### src/rtl/btc_nonce_sched_pkg.sv
// Shared constants for the nonce scheduler: controller states, SHA-256 IV,
// padding words and the byte-swap used to place the nonce in the header.
package btc_nonce_sched_pkg;

  typedef enum logic [2:0] {
    IDLE, P1_GO, P1_WAIT, P2_GO, P2_WAIT, CHECK, FIN
  } state_t;

  localparam logic [255:0] SHA256_IV = {
    32'h6a09e667, 32'hbb67ae85, 32'h3c6ef372, 32'ha54ff53a,
    32'h510e527f, 32'h9b05688c, 32'h1f83d9ab, 32'h5be0cd19
  };

  localparam logic [31:0] PAD_WORD = 32'h80000000;
  localparam logic [31:0] LEN_P1   = 32'h00000280;
  localparam logic [31:0] LEN_P2   = 32'h00000100;

  // Header fields are little-endian while SHA words are big-endian.
  function automatic logic [31:0] bswap32(input logic [31:0] x);
    return {x[7:0], x[15:8], x[23:16], x[31:24]};
  endfunction

endpackage

### src/rtl/btc_nonce_sched_msg_mux.sv
// Message word selector: returns the 32-bit SHA input word for a given pass
// (0 = header block 2, 1 = hash of hash1) and word address.
module btc_msg_mux
  import btc_nonce_sched_pkg::*;
(
  input  logic         pass,
  input  logic [3:0]   addr,
  input  logic [95:0]  tail,
  input  logic [31:0]  nonce,
  input  logic [255:0] hash1,
  output logic [31:0]  word
);

  always_comb begin
    word = '0;
    if (!pass) begin
      case (addr)
        4'd0:    word = tail[95:64];
        4'd1:    word = tail[63:32];
        4'd2:    word = tail[31:0];
        4'd3:    word = bswap32(nonce);
        4'd4:    word = PAD_WORD;
        4'd15:   word = LEN_P1;
        default: word = '0;
      endcase
    end else begin
      // H0 sits in the top word, so word n is at bit offset (7-n)*32.
      if (!addr[3])            word = hash1[{~addr[2:0], 5'd0} +: 32];
      else if (addr == 4'd8)   word = PAD_WORD;
      else if (addr == 4'd15)  word = LEN_P2;
    end
  end

endmodule

### src/rtl/btc_nonce_sched.sv
// Bitcoin nonce search controller: drives an external SHA-256 core through two
// passes per nonce and stops on a hit, at the end of the range, or on abort.
module btc_nonce_sched
  import btc_nonce_sched_pkg::*;
#(
  parameter int NONCE_W = 32
) (
  input  logic               clk,
  input  logic               rst,
  input  logic               start,
  input  logic               abort,
  input  logic [255:0]       midstate,
  input  logic [95:0]        tail,
  input  logic [31:0]        target,
  input  logic [NONCE_W-1:0] nonce_start,
  input  logic [NONCE_W-1:0] nonce_end,
  output logic               busy,
  output logic               done,
  output logic               found,
  output logic [NONCE_W-1:0] found_nonce,
  output logic [255:0]       found_hash,
  output logic               core_start,
  output logic [255:0]       core_state_in,
  input  logic               core_rq,
  input  logic [3:0]         core_addr,
  output logic               core_rdy,
  output logic [31:0]        core_data,
  input  logic [255:0]       core_state_out,
  input  logic               core_done
);

  state_t             state;
  logic [255:0]       mid_r;
  logic [255:0]       hash1;
  logic [95:0]        tail_r;
  logic [31:0]        target_r;
  logic [NONCE_W-1:0] nonce;
  logic [NONCE_W-1:0] nonce_end_r;
  logic               abort_pend;
  logic               pass;
  logic [31:0]        word;

  btc_msg_mux u_msg_mux (
    .pass  (pass),
    .addr  (core_addr),
    .tail  (tail_r),
    .nonce (nonce),
    .hash1 (hash1),
    .word  (word)
  );

  always_ff @(posedge clk or posedge rst) begin
    if (rst) begin
      state         <= IDLE;
      busy          <= 1'b0;
      done          <= 1'b0;
      found         <= 1'b0;
      found_nonce   <= '0;
      found_hash    <= '0;
      core_start    <= 1'b0;
      core_state_in <= '0;
      core_rdy      <= 1'b0;
      core_data     <= '0;
      abort_pend    <= 1'b0;
      pass          <= 1'b0;
      nonce         <= '0;
      nonce_end_r   <= '0;
      target_r      <= '0;
      mid_r         <= '0;
      tail_r        <= '0;
      hash1         <= '0;
    end else begin
      core_start <= 1'b0;
      done       <= 1'b0;
      // Word bus is serviced in every state so an abort never strands the core mid-load.
      core_rdy <= core_rq && !core_rdy;
      if (core_rq && !core_rdy) core_data <= word;
      if (abort && busy) abort_pend <= 1'b1;

      case (state)
        IDLE: begin
          if (start) begin
            mid_r       <= midstate;
            tail_r      <= tail;
            target_r    <= target;
            nonce       <= nonce_start;
            nonce_end_r <= nonce_end;
            found       <= 1'b0;
            abort_pend  <= 1'b0;
            busy        <= 1'b1;
            state       <= P1_GO;
          end
        end
        P1_GO: begin
          if (abort_pend) begin
            done  <= 1'b1;
            busy  <= 1'b0;
            state <= FIN;
          end else begin
            core_start    <= 1'b1;
            core_state_in <= mid_r;
            pass          <= 1'b0;
            state         <= P1_WAIT;
          end
        end
        P1_WAIT: begin
          if (core_done) begin
            hash1 <= core_state_out;
            state <= P2_GO;
          end
        end
        P2_GO: begin
          if (abort_pend) begin
            done  <= 1'b1;
            busy  <= 1'b0;
            state <= FIN;
          end else begin
            core_start    <= 1'b1;
            core_state_in <= SHA256_IV;
            pass          <= 1'b1;
            state         <= P2_WAIT;
          end
        end
        P2_WAIT: begin
          if (core_done) begin
            found_hash <= core_state_out;
            state      <= CHECK;
          end
        end
        CHECK: begin
          if (found_hash[31:0] <= target_r) begin
            found       <= 1'b1;
            found_nonce <= nonce;
            done        <= 1'b1;
            busy        <= 1'b0;
            state       <= FIN;
          end else if (nonce == nonce_end_r || abort_pend) begin
            done  <= 1'b1;
            busy  <= 1'b0;
            state <= FIN;
          end else begin
            nonce <= nonce + 1'b1;
            state <= P1_GO;
          end
        end
        FIN:     state <= IDLE;
        default: state <= IDLE;
      endcase
    end
  end

endmodule

### config.mk
export PLATFORM = asap7
export DESIGN_NAME = btc_nonce_sched
export DESIGN_NICKNAME = d
export VERILOG_FILES = /design/src/rtl/btc_nonce_sched_pkg.sv /design/src/rtl/btc_nonce_sched_msg_mux.sv /design/src/rtl/btc_nonce_sched.sv
export SDC_FILE = /design/constraint.sdc
export NUM_CORES = 2
export LEC_CHECK = 0
export CAP_MARGIN = 20
export CORE_MARGIN = 2
export CORE_UTILIZATION = 55
export CORNER = TC
export CTS_BUF_LIST = BUFx8_ASAP7_75t_R
export DETAILED_ROUTE_END_ITERATION = 6
export DONT_BUFFER_PORTS = 1
export PLACE_DENSITY = 0.73
export SYNTH_ARGS = -nofsm -noshare
export SYNTH_HDL_FRONTEND = slang
export SYNTH_HIERARCHICAL = 1
export SYNTH_MINIMUM_KEEP_SIZE = 0
export SYNTH_SLANG_ARGS = --single-unit
### constraint.sdc
# times in ps, capacitances in fF
create_clock -name clk -period 9340 [get_ports clk]
set_input_delay 0 -clock clk [delete_from_list [all_inputs] [get_ports clk]]
set_output_delay 0 -clock clk [all_outputs]
set_load 2 [all_outputs]
==> results.toml <==
[grt]
m3_usage = 0.3149
grt-ovfl-total = 0
top_usage_layer = "M2"
grt_max_degree = 260
grt_util_m2 = 0.3452
m4_usage = 0.1132
grt_first_pass_wirelength_um = 40250
grt_pass1_vias = 61087
track_usage = 0.1678

[setup_path]
arrival_ps = 843
crit_path_end_kind = "flip-flop"
crit_path_top_delay_cell = "DFFASRHQNx1"
r2r_setup_slack_ps = 8588
path_delay_family = "buffers and inverters"
reg2reg_depth = 8
crit_type = "reg -> reg"
worstSetupStartpointType = "flip-flop"
r2r_start = "state[1]"
r2r_end = "found_hash[250]"
worstPathRequired_ps = 9431
crit_buf_inv = 4
cpPeakStageDelay_ps = 88
path_cells = "NAND2x1, OR3x1, BUFx3, BUFx6f, BUFx6f, NAND2x1, OA21x2, BUFx2"
path_max_fanout = 127

[timing]
whs_ps = -72.15
clock_skew_ps = 9.241
tightest_slew_ps = 444.1
fin_tns_setup_ps = 0
timing.final.crit_share = 0.08051
rsz0062_at_grt = "false"
fmax_mhz = 1330
post-route-min-period_ps = 751.9
setup_viol = 0
max-slew-margin-rel = -0.3879
hold_violations = 739
final_max_slew_viol_count = 249

[place]
postPlaceCellArea_um2 = 942.7
io_buffer_count = 0
place_hpwl_um = 19740
place.gp.congestion = 0.6230

[clocking]
clock_latency_ps = 113
htree_num_levels = 4
cts_tree = "done"
cts_root_buf = "BUFx8"
ctsResizeCount = 0
cts_made_buffers = 154
postCtsSetupBuffers = 0
clockBufferDepth = 3
clk_pin_slew_ps = 17
cts.sink_count = 1290

[synth]
synthCells = 6140
synth_top_area_cell = "DFFASRHQNx1"
synth_top_area_frac = 0.5433
synth_warnings = 33
async_flop_share = 1.000
synth_commonest_cells = "DFFASRHQNx1, INVx1, OA21x2"
netlist_area_um2 = 900.0
synth_most_common_cell = "DFFASRHQNx1"
ys.flop_type = "DFFASRHQNx1"
synth_area_per_cell_um2 = 0.1466
ys_ff_latch = 1290
synth.distinct_cells = 42
yosysSeqAreaShare = 0.5433
synthTopCellsByArea = "DFFASRHQNx1, OA21x2, NAND2x1"

[die]
rows = 149
dieHeight_um = 44.45
die_width_um = 44.45
die_area_um2 = 1976
core_um2 = 1625
ios = 1295
start_util = 0.5539

[final_layout]
drive_above_1_share = 0.4765
fill_cells = 5987
final_core_util = 0.7574
antenna_cells = 0
nNetsFinal = 11351
postLayoutCellArea_um2 = 1231
synthToLayoutAreaGrowth_pct = 36.74

[power]
peakVddDrop_mv = 0.2382
totalPowerFinal_uw = 918.1
p_leak_uw = 0.8826
power_density_nw_per_um2 = 746.0

[flow_run]
maxCapViolCount = 0

[route]
drc = 0
first_pass_iters = 5
ant_nets = 0
drtIter0Drc = 3264
drt_wl_total_um = 33640
wire_per_inst_um = 3.025
num_vias = 83193
viasPerCell = 7.481

[worst_hold_path]
hp-start = "midstate[129]"
hold_end = "mid_r[129]"
worst_hold_path.num_cells = 3
hold_class = "in -> reg"

[run_status]
violations = "negative hold slack, max-slew violations"
status = "finished with violations"
## metrics by stage
step,instances,worst slack [ps],hold WS [ps]
2_1_floorplan,7429,5710,8.051
3_3_place_gp,7446,8711,3.496
3_5_place_dp,7446,8703,3.333
4_1_cts,9258,8687,-116.0
5_1_grt,11121,8613,-84.16
6_report,11121,8588,-72.15
## how the worst max path moves through the flow
stage	slack (ps)	to	startpoint	depth (start not counted)
3_5_place_dp	8703	mid_r[43]	state[1]	6
2_1_floorplan	5710	abort_pend	rst	1
5_1_grt	8613	mid_r[45]	state[1]	9
3_3_place_gp	8711	mid_r[45]	state[1]	6
6_report	8588	found_hash[250]	state[1]	8
4_1_cts	8687	mid_r[43]	state[1]	7
## per-layer routing
| layer | up-vias | wire length (um) |
|---|---|---|
| M1 | 27177 | - |
| M6 | 6 | 103 |
| M3 | 10946 | 16160 |
| M5 | 94 | 2074 |
| M4 | 1604 | 7177 |
| M7 | - | 19 |
| M2 | 43366 | 8102 |
## cell type report
| cell class | count | area [um^2] | area share |
|---|---|---|---|
| Sequential cell | 1290 | 489.0 | 0.3973 |
| Timing Repair Buffer | 3457 | 256.9 | 0.2088 |
| Tie cell | 1290 | 56.42 | 0.04585 |
| Clock inverter | 78 | 3.922 | 0.003187 |
| Clock buffer | 189 | 33.07 | 0.02687 |
| Multi-Input combinational cell | 3315 | 331.0 | 0.2689 |
| Inverter | 1129 | 49.51 | 0.04023 |
| Tap cell | 373 | 10.88 | 0.008838 |
## flip-flops by register name (all words and copies together), names as in the netlist
signal and flops:
abort_pend 1, pass 1, state 3, tail_r 96
found 1, found_nonce 32, nonce_end_r 32, found_hash 256
hash1 256, busy 1, core_data 32, mid_r 256
nonce 32, done 1, core_start 1, core_state_in 256
target_r 32, core_rdy 1
## report_power, final
part	switching (uW)	internal, uW
Clock	62.3	69.9
Combinational	206	234
Sequential	64.6	280
Total	333	584
## cell usage in the layout (no fill, tap or decap), types with 10 or more instances in the layout
master and n:
XOR2x2 35, BUFx6f 16, DFFASRHQNx1 1290, INVx1 1185, OR3x1 226, NAND2x1 989, AO221x1 87, OR2x2 151
AO22x1 12, OA211x2 153, AO21x1 29, AND3x1 171, OAI21x1 126, OA21x2 1030, INVx2 10, XNOR2x2 25
AND2x2 48, BUFx8 189, TIEHIx1 1290, BUFx3 27, BUFx2 3401, AOI21x1 154, NOR2x1 12, OR4x1 15
## worst register-to-register path: cells and delay by family, from the launching register on
family	cells	stage delay [ps]
buffers and inverters	4	385
DFF	1	88
and+or+nand+nor	3	231
AOI/OAI and AO/OA	1	30
## kinds of logic after synthesis
family                   Yosys count  share of synthesized area
AO/OA/AOI/OAI                   1620                     0.1970
XOR/XNOR                          60                    0.01069
adder cells (fa/ha/maj)            3                  0.0004374
buffers and inverters           1534                    0.08895
flip-flops                      1290                     0.5433
other                              1                 0.00004860
AND/OR/NAND/NOR                 1632                     0.1596
## what timing repair did
| item | in CTS | in global routing |
|---|---|---|
| hold buffers | 1545 | 1856 |
| setup endpoints to repair | 0 | 0 |
| endpoints found under the hold margin | 1200 | 996 |
Power figures use the tool's default switching activity.
